[src/rtl/fetch_sequencer.sv]
// rtl/fetch_sequencer.sv - instruction-fetch controller: PC, big-endian capture, valid/ready output slot
module fetch_sequencer #(
    parameter int                ADDR_W   = 8,
    parameter logic [ADDR_W-1:0] RESET_PC = '0
) (
    input  logic              clk,
    input  logic              reset,
    input  logic              run,
    output logic [15:0]       imem_addr,
    input  logic [15:0]       imem_data,
    input  logic              redirect_valid,
    input  logic [ADDR_W-1:0] redirect_pc,
    input  logic              halt_req,
    output logic              inst_valid,
    input  logic              inst_ready,
    output logic [15:0]       inst_out,
    output logic [ADDR_W-1:0] inst_pc,
    output logic              busy,
    output logic              halted,
    output logic [15:0]       retired
);

    localparam logic [1:0] S_IDLE  = 2'd0;
    localparam logic [1:0] S_FETCH = 2'd1;
    localparam logic [1:0] S_DRAIN = 2'd2;
    localparam logic [1:0] S_HALT  = 2'd3;

    logic [1:0]        state_q, state_d;
    logic [ADDR_W-1:0] pc_q, pc_d;
    logic              inst_valid_q, inst_valid_d;
    logic [15:0]       inst_out_q, inst_out_d;
    logic [ADDR_W-1:0] inst_pc_q, inst_pc_d;
    logic [15:0]       retired_q, retired_d;

    logic              slot_free;
    logic              handshake;
    logic [ADDR_W-1:0] target_pc;

    assign slot_free = !inst_valid_q || inst_ready;
    assign handshake = inst_valid_q && inst_ready;
    assign target_pc = redirect_pc & ~ADDR_W'(1);

    always_comb begin
        state_d      = state_q;
        pc_d         = pc_q;
        inst_valid_d = inst_valid_q;
        inst_out_d   = inst_out_q;
        inst_pc_d    = inst_pc_q;
        retired_d    = retired_q;

        // Handshakes count in every state, including one whose instruction is being flushed.
        if (handshake && (retired_q != 16'hFFFF)) begin
            retired_d = retired_q + 16'd1;
        end

        case (state_q)
            S_IDLE: begin
                if (redirect_valid) begin
                    pc_d = target_pc;
                end
                if (run) begin
                    state_d = S_FETCH;
                end
            end
            S_FETCH: begin
                if (redirect_valid) begin
                    pc_d         = target_pc;
                    inst_valid_d = 1'b0;
                end else if (halt_req) begin
                    if (inst_ready) begin
                        inst_valid_d = 1'b0;
                    end
                    state_d = S_DRAIN;
                end else if (slot_free) begin
                    inst_out_d   = imem_data;
                    inst_pc_d    = pc_q;
                    inst_valid_d = 1'b1;
                    pc_d         = pc_q + ADDR_W'(2);
                end
            end
            S_DRAIN: begin
                if (redirect_valid) begin
                    pc_d         = target_pc;
                    inst_valid_d = 1'b0;
                    state_d      = S_HALT;
                end else begin
                    if (inst_ready) begin
                        inst_valid_d = 1'b0;
                    end
                    if (slot_free) begin
                        state_d = S_HALT;
                    end
                end
            end
            default: begin
                inst_valid_d = 1'b0;
                if (redirect_valid) begin
                    pc_d    = target_pc;
                    state_d = S_FETCH;
                end
            end
        endcase
    end

    always_ff @(posedge clk or posedge reset) begin
        if (reset) begin
            state_q      <= S_IDLE;
            pc_q         <= RESET_PC;
            inst_valid_q <= 1'b0;
            inst_out_q   <= 16'd0;
            inst_pc_q    <= '0;
            retired_q    <= 16'd0;
        end else begin
            state_q      <= state_d;
            pc_q         <= pc_d;
            inst_valid_q <= inst_valid_d;
            inst_out_q   <= inst_out_d;
            inst_pc_q    <= inst_pc_d;
            retired_q    <= retired_d;
        end
    end

    assign imem_addr  = 16'(pc_q);
    assign inst_valid = inst_valid_q;
    assign inst_out   = inst_out_q;
    assign inst_pc    = inst_pc_q;
    assign busy       = (state_q == S_FETCH) || (state_q == S_DRAIN);
    assign halted     = (state_q == S_HALT);
    assign retired    = retired_q;

endmodule

[config.mk]
export PLATFORM = asap7
export DESIGN_NAME = fetch_sequencer
export DESIGN_NICKNAME = d
export VERILOG_FILES = /design/src/rtl/fetch_sequencer.sv
export SDC_FILE = /design/constraint.sdc
export NUM_CORES = 1
export LEC_CHECK = 0
export ABC_CLOCK_PERIOD_IN_PS = 200
export BUFFER_PORTS_ARGS = -buffer_cell BUFx2_ASAP7_75t_R
export CORE_MARGIN = 2
export CORE_UTILIZATION = 30
export CORNER = BC
export DETAILED_ROUTE_END_ITERATION = 16
export SKIP_CTS_REPAIR_TIMING = 1
export SYNTH_ARGS = -nofsm -noshare
export SYNTH_HDL_FRONTEND = slang
export SYNTH_SLANG_ARGS = --single-unit
[constraint.sdc]
# times in ps, capacitances in fF
create_clock -name clk -period 200 [get_ports clk]
set_input_delay 30 -clock clk [delete_from_list [all_inputs] [get_ports clk]]
set_output_delay 30 -clock clk [all_outputs]
set_load 10 [all_outputs]
Yosys cells after proc, flatten, opt, wreduce, memory -nomap -nowiden --
Index checks and enable logic that the tools add are counted.
Word-level totals: input bits 30, register bits 51, output and inout port bits 59, word-level logic and storage cells 52
Cells by class: bitwise logic cells 3, add/sub/neg operators 2, mux-type cells 18, equality and inequality tests 10, reduce and logical (&&, ||, !) cells 13
Operators by type and width (count):
- 8-bit 2-to-1 mux | 5
- 16-bit by 1-bit adder with 16-bit output (second input constant) | 1
- 16-bit inequality test (second input constant) | 1
- 2-bit 2-to-1 mux | 6
- 8-bit by 2-bit adder with 8-bit output (second input constant) | 1
- 2-bit inequality test (second input constant) | 4
- 2-bit one-hot mux with 3 select lines | 1
- 1-bit 2-to-1 mux | 5
- 5-bit AND reduction | 1
- 2-bit equality test (second input constant) | 2
- 4-bit inequality test (second input constant) | 1
- 4-bit AND reduction | 1
- 2-bit nonzero test | 2
- 4-bit nonzero test | 1
- 3-bit inequality test (second input constant) | 1
- 1-bit NOT | 3
- 1-bit one-hot mux with 3 select lines | 1
- 3-bit AND reduction | 1
- 2-bit by 1-bit equality test with 1-bit output (second input constant) | 1
- 1-bit logical AND | 2
- 2-bit zero test | 1
- 1-bit logical OR | 2
- 2-bit AND reduction | 1
- 1-bit zero test | 1

Logic depth before layout (Yosys ltp) --
Gate-level depths: netlist of the first run.
depth after elaboration 6, mapped depth 7, gate-level depth less buffers 4

Worst setup path before layout of the first run --
Ideal clock, no wire load.
path type reg2reg, start point register retired_q[0], in the netlist retired[0], end point register retired_q[13], in the netlist retired[13], library setup time 16.1 ps, cell stages (with the launch flop) 6, clock period less this slack 184.2 ps, path buffers 1, data required time 183.9 ps, arrival time 168.1 ps, slack 15.8 ps, cells stage by stage DFFASRHQNx1 > OR4x1 > OR3x2 > BUFx6f > OR4x2 > XNOR2x1
Between the ends: word-level cells in the longest chain between the ends 2, elaborated cells on any way between the ends 3, classes of those cells add/sub (1); eq/ne (1); reduce/logical (1)
RTL lines:
- from (decl) | RTL line 33 | logic [15:0] retired_q, retired_d;
- from (signal assigned) | RTL line 119 | retired_q <= retired_d;
- branches (longest 2 deep; another with 16-bit by 1-bit adder with 16-bit output)
Parallel ways; which one is timed is not known. A chain may end at the register's enable or synchronous reset.

Worst setup path after layout of the first run --
start point register state_q[1], end point output busy
Between the ends: word-level cells in the longest chain between the ends 2, elaborated cells on any way between the ends 3, classes of those cells eq/ne (2); reduce/logical (1)
RTL lines:
- from (decl) | RTL line 28 | logic [1:0] state_q, state_d;
- from (signal assigned) | RTL line 114 | state_q <= state_d;
- 2-bit by 1-bit equality test with 1-bit output / 2-bit equality test (equally long branches) | RTL line 127 | assign busy = (state_q == S_FETCH) || (state_q == S_DRAIN);
- 1-bit logical OR (*) | RTL line 127
- to (decl) | RTL line 18 | output logic busy,
Every way passes the cells marked *; elsewhere a longest branch is shown, timed or not.

==> metrics.cfg, run 1 <==
[power]
vdd_drop_max_mv = 11.8
power_density_mw_per_mm2 = 34300
power.leakage_uw = 0.0247

[sta]
min_period_ps = 195
fmax_mhz = 5130
rsz0062_at_grt = false
fin_crit_sh_pct = 97.5
worst_pin_slew_ps = 138
relSlewSlack_pct = 56.8
finalSetupViolCount = 0
fin_hold_ws_ps = 9.27
finalHoldViolations = 0
slew_violations = 0
finClkSkew_ps = 3.92

[clock_network]
clk_transition_reported_paths_ps = 23
clockRootBuffer = BUFx4
clk_latency_ps = 45
cts_max_level = 2
cts.sinks = 49
cts.path.max_buffers = 2
cts_tree = done
numCtsBuffers = 5

[global_routing]
grt_pass1_wl_um = 1330
gr-total-overflow = 0
grt_max_degree = 50
track_usage_pct = 4.45
grt_pass1_vias = 2567

[floorplan]
die-area_um2 = 235
num_rows = 41
coreArea_um2 = 124
initial_utilization_pct = 30.9
io_pins = 89
die-height_um = 15.3
die_w_um = 15.3

[route]
dr_total_vias = 2839
postRouteAntennaNets = 0
drc = 0
wl_um = 878
vias_per_cell = 5.59
drtIter0Drc = 51
dr.pass1.iters = 3
post_drt_wl_per_cell_um = 1.73

[min_path]
min_path_type = primary input to flop

[placement]
io_buffers = 77
dp_hpwl_um = 682
gp_congestion = 0.517

[yosys]
syn_area_um2 = 38.5
synthCells = 264
ys_types = 36
yosysWarnings = 1
synth_comb_area_leader = compound AO/OA/AOI/OAI gates
synth-seq-cells = 49
yosys.area_share.simple_pct = 17.8
ys_seq_area_share_pct = 48.3
synthAdderAreaFrac_pct = 0.341
synth-main-ff-cell = DFFASRHQNx1
syn_area_per_cell_um2 = 0.146
synth_xor_area_share_pct = 3.90
synth_compound_area_share_pct = 18.6
async_flop_share_pct = 100

[cells_and_area]
finish.utilization_pct = 41.3
diodes = 0
drive_above_1_share_pct = 42.5
multi_input_comb_area_um2 = 15.7
syn_to_final_growth_pct = 33.5
num-fill-cells = 652
fin_nets = 455
regArea_um2 = 18.6

[setup_path]
crit_required_ps = 170
crit_fanout = 4
critPathArrivalTime_ps = 165
worst_setup_path_start_kind = flop
end_kind = output pin
path_class = flop to output pin

[run]
drv_cap = 0

[outcome]
outcome = completed

-- final cells by class --
| class | instances | area share [%] |
|---|---|---|
| Clock buffer | 6 | 1.14 |
| Clock inverter | 2 | 0.341 |
| Inverter | 53 | 4.57 |
| Multi-Input combinational cell | 138 | 30.5 |
| Sequential cell | 49 | 36.2 |
| Tap cell | 82 | 4.66 |
| Tie cell | 59 | 5.02 |
| Timing Repair Buffer | 119 | 17.6 |
-- kinds of logic (layout without fill, tap and decap cells) --
| group | Yosys count | after routing |
|---|---|---|
| flip-flops | 49 | 49 |
| buffers and inverters | 75 | 180 |
| other | 2 | 59 |
| adder cells (fa/ha/maj) | 1 | 1 |
| AO/OA/AOI/OAI | 57 | 57 |
| AND/OR/NAND/NOR | 71 | 71 |
| XOR/XNOR | 9 | 9 |
-- cells in the mapped netlist (2+ instances only) --
| cell | instances | area, um^2 |
|---|---|---|
| NAND2x1 | 24 | 2.10 |
| BUFx2 | 16 | 1.17 |
| AOI22x1 | 8 | 1.17 |
| OA21x2 | 27 | 2.76 |
| INVx1 | 52 | 2.27 |
| OR5x1 | 4 | 0.467 |
| XNOR2x1 | 4 | 0.700 |
| OR3x1 | 6 | 0.525 |
| OR3x4 | 2 | 0.262 |
| XNOR2x2 | 4 | 0.642 |
| OR4x2 | 5 | 0.583 |
| OR4x1 | 10 | 1.02 |
| AND3x1 | 2 | 0.175 |
| BUFx3 | 3 | 0.262 |
| OR2x2 | 4 | 0.350 |
| AOI21x1 | 4 | 0.467 |
| OAI21x1 | 7 | 0.816 |
| DFFASRHQNx1 | 49 | 18.6 |
| BUFx4f | 2 | 0.233 |
| NOR2x1 | 9 | 0.787 |
| OA31x2 | 6 | 1.31 |
| OAI22x1 | 2 | 0.292 |
-- flip-flops by register name, indices dropped and copies added, names as in the netlist --
register,cells
inst_valid,1
state_q,2
inst_pc,7
pc_q,7
retired,16
inst_out,16
-- stage by stage --
step           cell area [um^2]  cells  power [uW]  setup TNS (ps)  setup slack (ps)
2_1_floorplan              41.0    321        1340               0              15.8
3_3_place_gp               48.6    473        1560               0              14.6
3_5_place_dp               48.6    473        1560               0              14.3
4_1_cts                    49.4    481        1760           -2.86             -2.86
5_1_grt                    51.4    508        1820               0              1.71
6_report                   51.4    508        1760               0              5.03
-- critical path, cell delays in order, from the launching register on --
cell and delay [ps]:
DFFASRHQNx1 52, BUFx3 21, XOR2x2 25, BUFx3 21
-- final timing paths --
kind,from,end,slack (ps),depth (start not counted)
worst max register to register,retired[3]$_DFFE_PP0P_,retired[8]$_DFFE_PP0P_,11,4
worst max-delay path,state_q[1]$_DFFE_PP0P_,busy,5,3
worst min-delay path,imem_data[14],inst_out[14]$_DFFE_PP0P_,9,3
min in group asynchronous,reset,inst_out[10]$_DFFE_PP0P_,10,3
worst min register to register,inst_pc[1]$_DFFE_PP0P_,inst_pc[1]$_DFFE_PP0P_,40,1
max in group asynchronous,reset,retired[7]$_DFFE_PP0P_,147,3
-- layer usage --
layer  routed length [um]  vias to the layer above  track usage, %
M4                     68                       62            1.56
M1                      -                     1107               -
M7                      0                        -               0
M2                    303                     1521            8.81
M3                    435                      149            9.01
M6                      0                        0               0
M5                     70                        0            2.43
-- placed cells by master, fill, tap and decap left out, types with 5 or more instances in the layout --
master / count
OAI21x1: 7
NOR2x1: 9
TIELOx1: 10
INVx1: 52
TIEHIx1: 49
AOI22x1: 8
OR4x1: 10
OR4x2: 5
BUFx4: 5
OR3x1: 6
DFFASRHQNx1: 49
OA31x2: 6
BUFx2: 102
BUFx3: 16
OA21x2: 27
NAND2x1: 24
-- power by group --
group | switching, uW | internal [uW]
sequential | 85.6 | 501
clock | 124 | 73.1
combinational | 649 | 328
No activity file was read; power rests on OpenSTA's default activity.
==> inputs of run 2 (changes only) <==
Settings changed: CTS_BUF_LIST set to BUFx4_ASAP7_75t_R BUFx8_ASAP7_75t_R.
==> run 2 against run 1 <==
Net effect:
- maximum frequency shrank 0.10%
- combinational power about the same
- wire length is 0.46% lower
- core utilization hardly changed
- worst setup slack lost 0.20 ps
- critical path type unchanged
- largest cell class unchanged
- highest routed layer unchanged
==> metrics.cfg, run 2 (synthesis gave the netlist of run 1 again) <==
[floorplan]
die-height_um = 15.3  ; unchanged
io_pins = 89  ; unchanged
die_w_um = 15.3  ; unchanged
coreArea_um2 = 124  ; unchanged
num_rows = 41  ; unchanged
die-area_um2 = 235  ; unchanged
initial_utilization_pct = 30.9  ; unchanged

[setup_path]
end_kind = output pin  ; unchanged
crit_required_ps = 170  ; about the same
cp_num_buf_inv = 2  ; unchanged
path_class = flop to output pin  ; unchanged
worstPathCellList = BUFx3 -> XOR2x2 -> BUFx3  ; unchanged
critPathArrivalTime_ps = 165  ; about the same
startpoint = state_q[1]$_DFFE_PP0P_  ; unchanged
crit_path_frequent_cell = BUFx3  ; unchanged
cpPeakStageDelay_ps = 52  ; about the same
crit_slowest_cell = DFFASRHQNx1  ; unchanged
cp_top_family = flip-flops  ; unchanged
worst_setup_path_start_kind = flop  ; unchanged
crit_fanout = 4  ; unchanged
r2r-start = state_q[1]$_DFFE_PP0P_  ; was retired[3]$_DFFE_PP0P_

[route]
vias_per_cell = 5.58  ; was 5.59
route.m4.wl_um = 66  ; was 68 um
highest_layer = M5  ; unchanged
postRouteAntennaNets = 0  ; unchanged
post_drt_wl_per_cell_um = 1.72  ; was 1.73 um
drc = 0  ; unchanged
dr_wl_m3_um = 432  ; was 435 um
wl_um = 874  ; was 878 um
dr.pass1.iters = 3  ; unchanged
m2Wirelength_um = 305  ; was 303 um
dr_total_vias = 2835  ; was 2839
drtIter0Drc = 64  ; was 51

[cells_and_area]
diodes = 0  ; unchanged
finalNonFillerCells = 508  ; unchanged
drive_above_1_share_pct = 42.5  ; unchanged
mostFrequentLayoutCell = BUFx2  ; unchanged
mostFrequentLayoutCells = BUFx2, INVx1, DFFASRHQNx1, TIEHIx1, OA21x2  ; unchanged
num-fill-cells = 653  ; was 652
fin_nets = 455  ; unchanged
final_area_um2 = 51.4  ; about the same
syn_to_final_growth_pct = 33.6  ; was 33.5%

[power]
power_density_mw_per_mm2 = 34300  ; about the same
power.leakage_uw = 0.0247  ; about the same
p_sw_uw = 858  ; about the same
vdd_drop_max_mv = 11.8  ; about the same
fin_total_pwr_uw = 1760  ; about the same
switching_share_pct = 48.6  ; was 48.8%
combinationalPowerShare_pct = 55.3  ; was 55.5%
p_int_uw = 907  ; was 902 uW
pwr-share-clk_pct = 11.5  ; was 11.2%
seq_power_share_pct = 33.2  ; was 33.3%

[placement]
place_area_um2 = 48.6  ; unchanged
dp_cells = 473  ; unchanged
io_buffers = 77  ; unchanged
dp_hpwl_um = 682  ; unchanged
gp_congestion = 0.517  ; unchanged
place_ws_ps = 14.3  ; unchanged

[clock_network]
cts.path.max_buffers = 2  ; unchanged
numCtsBuffers = 5  ; unchanged
clk_transition_reported_paths_ps = 24  ; was 23 ps
cts_max_level = 2  ; unchanged
cts_tree = done  ; unchanged
clk_latency_ps = 45  ; about the same
cts.sinks = 49  ; unchanged
clockRootBuffer = BUFx4  ; unchanged

[min_path]
min-delay-start = imem_data[14]  ; unchanged
min_path_type = primary input to flop  ; unchanged

[sta]
slew_violations = 0  ; unchanged
finClkSkew_ps = 4.04  ; was 3.92 ps
fin_ws_ps = 4.83  ; was 5.03 ps
fmax_mhz = 5120  ; was 5130 MHz
fin_crit_sh_pct = 97.6  ; was 97.5%
worst_pin_slew_ps = 118  ; was 138 ps
finalSetupViolCount = 0  ; unchanged
min_period_ps = 195  ; about the same
finalHoldViolations = 0  ; unchanged
fin_hold_ws_ps = 9.10  ; was 9.27 ps
relSlewSlack_pct = 63.1  ; was 56.8%
rsz0062_at_grt = false  ; unchanged

[global_routing]
grt_pass1_vias = 2565  ; was 2567
track_usage_pct = 4.45  ; unchanged
grt_pass1_wl_um = 1330  ; about the same
grt_max_degree = 50  ; unchanged
gr-total-overflow = 0  ; unchanged

[outcome]
outcome = completed  ; unchanged

[run]
drv_cap = 0  ; unchanged

## run 2: per-stage QoR
stage	setup TNS (ps)	util, %
2_1_floorplan	0	-
3_3_place_gp	0	39.1
3_5_place_dp	0	39.1
4_1_cts	-2.86	39.7
5_1_grt	0	41.3
6_report	0	41.3
## run 2: final cells by class
type,count,area (um^2),share of cell area (%)
Timing Repair Buffer,119,9.05,17.6
Sequential cell,49,18.6,36.1
Tie cell,59,2.58,5.02
Clock buffer,6,0.612,1.19
Clock inverter,2,0.175,0.340
Multi-Input combinational cell,138,15.7,30.5
Tap cell,82,2.39,4.65
Inverter,53,2.35,4.57
## run 2: metal layers
| metal | vias to the layer above | track usage (%) |
|---|---|---|
| M3 | 148 | 8.94 |
| M5 | 0 | 2.43 |
| M2 | 1518 | 8.90 |
| M4 | 62 | 1.56 |
| M6 | 0 | 0 |
| M7 | - | 0 |
| M1 | 1107 | - |
## run 2: power by group through the flow
stage | registers, uW | clock network [uW] | logic [uW]
3_5_place_dp | 598 | 0 | 966
4_1_cts | 587 | 211 | 968
2_1_floorplan | 607 | 0 | 737
6_report | 586 | 203 | 976
5_1_grt | 594 | 220 | 1010
3_3_place_gp | 596 | 0 | 963
## run 2: final timing paths
| check | end | slack, ps | depth (start not counted) |
|---|---|---|---|
| max in group asynchronous | pc_q[7]$_DFFE_PP0P_ | 155 | 3 |
| min in group asynchronous | inst_out[10]$_DFFE_PP0P_ | 16 | 3 |
| max | busy | 5 | 3 |
| max reg2reg | inst_pc[2]$_DFFE_PP0P_ | 10 | 5 |
| min | inst_out[14]$_DFFE_PP0P_ | 9 | 3 |
| min reg2reg | inst_pc[1]$_DFFE_PP0P_ | 40 | 1 |
## run 2: worst register-to-register path, delay by kind of cell, from the launching register on
family / cells / stage delay (ps)
buffers and inverters: 2 / 39
AND/OR/NAND/NOR: 2 / 69
flip-flops: 1 / 51
AO/OA/AOI/OAI: 1 / 17
==> inputs of run 3 (changes only) <==
Settings changed: ABC_AREA set to 1.
==> run 3 against run 2 <==
Net effect:
- global-route usage barely moved
- critical path depth rose by 3
- count of clock-buffer cells in the layout unchanged
- clock skew barely moved
- via count up 10%
- first-iteration DRC count decreased by 19%
- sequential power increased by 16%
- combinational power up 55%
- cell count up 15%
- critical path type is now flop to flop
==> metrics.cfg, run 3 <==
[outcome]
outcome = completed  ; unchanged

[yosys]
synth-seq-cells = 49  ; unchanged
yosysMostFrequentCell = INVx1  ; unchanged
yosysWarnings = 1  ; unchanged
syn_area_per_cell_um2 = 0.133  ; was 0.146 um^2
ys_types = 25  ; was 36
yosys.area.top_type = DFFASRHQNx1  ; unchanged
synth_area_leaders = DFFASRHQNx1, NAND2x1, OAI21x1, NOR2x1, INVx1  ; was DFFASRHQNx1, OA21x2, INVx1, NAND2x1, OA31x2
synth_top_area_share_pct = 42.4  ; was 48.3%
syn_area_um2 = 43.9  ; was 38.5 um^2
synthCells = 329  ; was 264
synth-main-ff-cell = DFFASRHQNx1  ; unchanged
async_flop_share_pct = 100  ; unchanged
synthTopCellsByCount = INVx1, NAND2x1, DFFASRHQNx1, OAI21x1, NOR2x1  ; was INVx1, DFFASRHQNx1, OA21x2, NAND2x1, BUFx2
ys_seq_area_share_pct = 42.4  ; was 48.3%

[sta]
finClkSkew_ps = 4.05  ; was 4.04 ps
worst_pin_slew_ps = 115  ; was 118 ps
fin_crit_sh_pct = 96.5  ; was 97.6%
rsz0062_at_grt = false  ; unchanged
relSlewSlack_pct = 64.1  ; was 63.1%
finalHoldViolations = 0  ; unchanged
min_period_ps = 193  ; was 195 ps
slew_violations = 0  ; unchanged
finalSetupViolCount = 0  ; unchanged
fmax_mhz = 5180  ; was 5120 MHz

[setup_path]
critical_path_depth = 6  ; was 3
crit_slowest_cell = DFFASRHQNx1  ; unchanged
startpoint = retired[0]$_DFFE_PP0P_  ; was state_q[1]$_DFFE_PP0P_
crit_fanout = 13  ; was 4
crit_path_frequent_cell = NOR2x2  ; was BUFx3
cpPeakStageDelay_ps = 54  ; was 52 ps
critPathArrivalTime_ps = 227  ; was 165 ps
path_class = flop to flop  ; was flop to output pin
crit_required_ps = 234  ; was 170 ps
cp_top_family = simple AND/OR/NAND/NOR gates  ; was flip-flops
cp_num_buf_inv = 1  ; was 2
r2r-end = retired[0]$_DFFE_PP0P_  ; was inst_pc[2]$_DFFE_PP0P_
worst_setup_path_start_kind = flop  ; unchanged
rr_worst_depth = 6  ; was 5
worstPathCellList = NOR2x2 -> NAND2x2 -> NOR2x2 -> AOI21x1 -> BUFx6f -> XOR2x2  ; was BUFx3 -> XOR2x2 -> BUFx3
crit_path_end = retired[0]$_DFFE_PP0P_  ; was busy
r2r-start = retired[0]$_DFFE_PP0P_  ; was state_q[1]$_DFFE_PP0P_
rrSetupSlack_ps = 7  ; was 10 ps
end_kind = flop  ; was output pin

[power]
fin_total_pwr_uw = 2410  ; was 1760 uW
power_density_mw_per_mm2 = 42000  ; was 34300 mW/mm^2
power.leakage_uw = 0.0278  ; was 0.0247 uW
vdd_drop_max_mv = 6.53  ; was 11.8 mV

[global_routing]
track_usage_pct = 4.46  ; was 4.45%
grt_pass1_vias = 2941  ; was 2565
gr-total-overflow = 0  ; unchanged
grt_max_degree = 50  ; unchanged
grt_pass1_wl_um = 1510  ; was 1330 um

[route]
wl_um = 928  ; was 874 um
drc = 0  ; unchanged
drtIter0Drc = 52  ; was 64
dr_total_vias = 3121  ; was 2835
post_drt_wl_per_cell_um = 1.59  ; was 1.72 um
dr.pass1.iters = 3  ; unchanged
postRouteAntennaNets = 0  ; unchanged
vias_per_cell = 5.34  ; was 5.58

[floorplan]
io_pins = 89  ; unchanged
die_w_um = 16.1  ; was 15.3 um
coreArea_um2 = 142  ; was 124 um^2
die-height_um = 16.1  ; was 15.3 um
num_rows = 44  ; was 41
initial_utilization_pct = 30.8  ; was 30.9%
die-area_um2 = 259  ; was 235 um^2

[cells_and_area]
mostFrequentLayoutCell = BUFx2  ; unchanged
finalNonFillerCells = 584  ; was 508
mostFrequentLayoutCells = BUFx2, INVx1, NAND2x1, DFFASRHQNx1, TIEHIx1  ; was BUFx2, INVx1, DFFASRHQNx1, TIEHIx1, OA21x2
fin_nets = 525  ; was 455
regArea_um2 = 18.6  ; unchanged
syn_to_final_growth_pct = 31.2  ; was 33.6%
num-fill-cells = 773  ; was 653
diodes = 0  ; unchanged
multi_input_comb_area_um2 = 20.8  ; was 15.7 um^2
drive_above_1_share_pct = 33.1  ; was 42.5%
finish.utilization_pct = 40.4  ; was 41.3%

[clock_network]
clk_latency_ps = 46  ; was 45 ps
cts_tree = done  ; unchanged
cts_max_level = 2  ; unchanged
cts.sinks = 49  ; unchanged
numCtsBuffers = 5  ; unchanged
clockRootBuffer = BUFx4  ; unchanged
clk_transition_reported_paths_ps = 23  ; was 24 ps
cts.path.max_buffers = 2  ; unchanged

[run]
drv_cap = 0  ; unchanged

[min_path]
min-delay-start = halt_req  ; was imem_data[14]
min_path_type = primary input to flop  ; unchanged

[placement]
io_buffers = 77  ; unchanged
dp_hpwl_um = 763  ; was 682 um
gp_congestion = 0.534  ; was 0.517
dp_cells = 556  ; was 473

-- run 3: cell count changes in the layout (fill, tap and decap cells not counted), moves of 8 or more --
cell | previous run | this run
AOI21x1 | 4 | 12
AOI22x1 | 8 | 0
INVx1 | 52 | 60
NAND2x1 | 24 | 59
NOR2x1 | 9 | 33
OA21x2 | 27 | 11
OAI21x1 | 7 | 40
OR4x1 | 10 | 1
XOR2x2 | 1 | 9
-- run 3: tightest hold or removal path, cell delays in order --
cell and delay [ps]:
BUFx2 11, INVx1 7, AO21x1 15
-- run 3: cells by family (layout without fill, tap and decap cells) --
| logic type | count (synthesis) | count (layout) | share of synthesized area (%) |
|---|---|---|---|
| and+or+nand+nor | 117 | 117 | 25.5 |
| DFF | 49 | 49 | 42.4 |
| buffers and inverters | 79 | 189 | 10.0 |
| AOI/OAI and AO/OA | 72 | 72 | 18.3 |
| other | 2 | 59 | 0.199 |
| xor gates and xnor gates | 10 | 10 | 3.66 |
-- run 3: how the worst min path moves through the flow --
stage,end,slack (ps),depth (start not counted)
floorplan,inst_out[10]$_DFFE_PP0P_,32,2
global placement,inst_out[2]$_DFFE_PP0P_,38,1
detailed placement,inst_out[6]$_DFFE_PP0P_,38,1
CTS,inst_out[5]$_DFFE_PP0P_,-6,3
global route,inst_valid$_DFFE_PP0P_,2,3
finish,inst_valid$_DFFE_PP0P_,4,3
-- run 3: layer usage --
metal | vias up | routed length, um | global-route usage, %
M7 | - | 0 | 0
M6 | 0 | 0 | 0
M5 | 0 | 66 | 2.28
M4 | 58 | 69 | 1.94
M3 | 124 | 430 | 8.47
M2 | 1676 | 361 | 9.19
M1 | 1263 | - | -
-- run 3: layout make-up --
type,count,area share (%)
repair buffers,120,16.0
well taps,88,4.46
tie cells,59,4.49
flip-flops and latches,49,32.3
inverters,61,4.66
clock buffers,6,1.19
clock inverters,2,0.710
multi-input cells,199,36.2
-- run 3: where the power goes --
group          switching (uW)  total, uW  internal [uW]
Clock                     131        222           91.0
Sequential                120        680            560
Combinational            1030       1510            479
Total                    1280       2410           1130
-- run 3: per-stage QoR --
stage / hold slack [ps] / setup slack [ps] / area (um^2) / setup TNS (ps)
floorplan: 32.3 / -0.911 / 46.3 / -0.911
global placement: 37.9 / 11.9 / 55.0 / 0
detailed placement: 38.2 / 8.76 / 55.0 / 0
CTS: -6.07 / 1.34 / 56.0 / 0
global route: 2.08 / 0.192 / 57.5 / 0
finish: 3.62 / 6.93 / 57.5 / 0
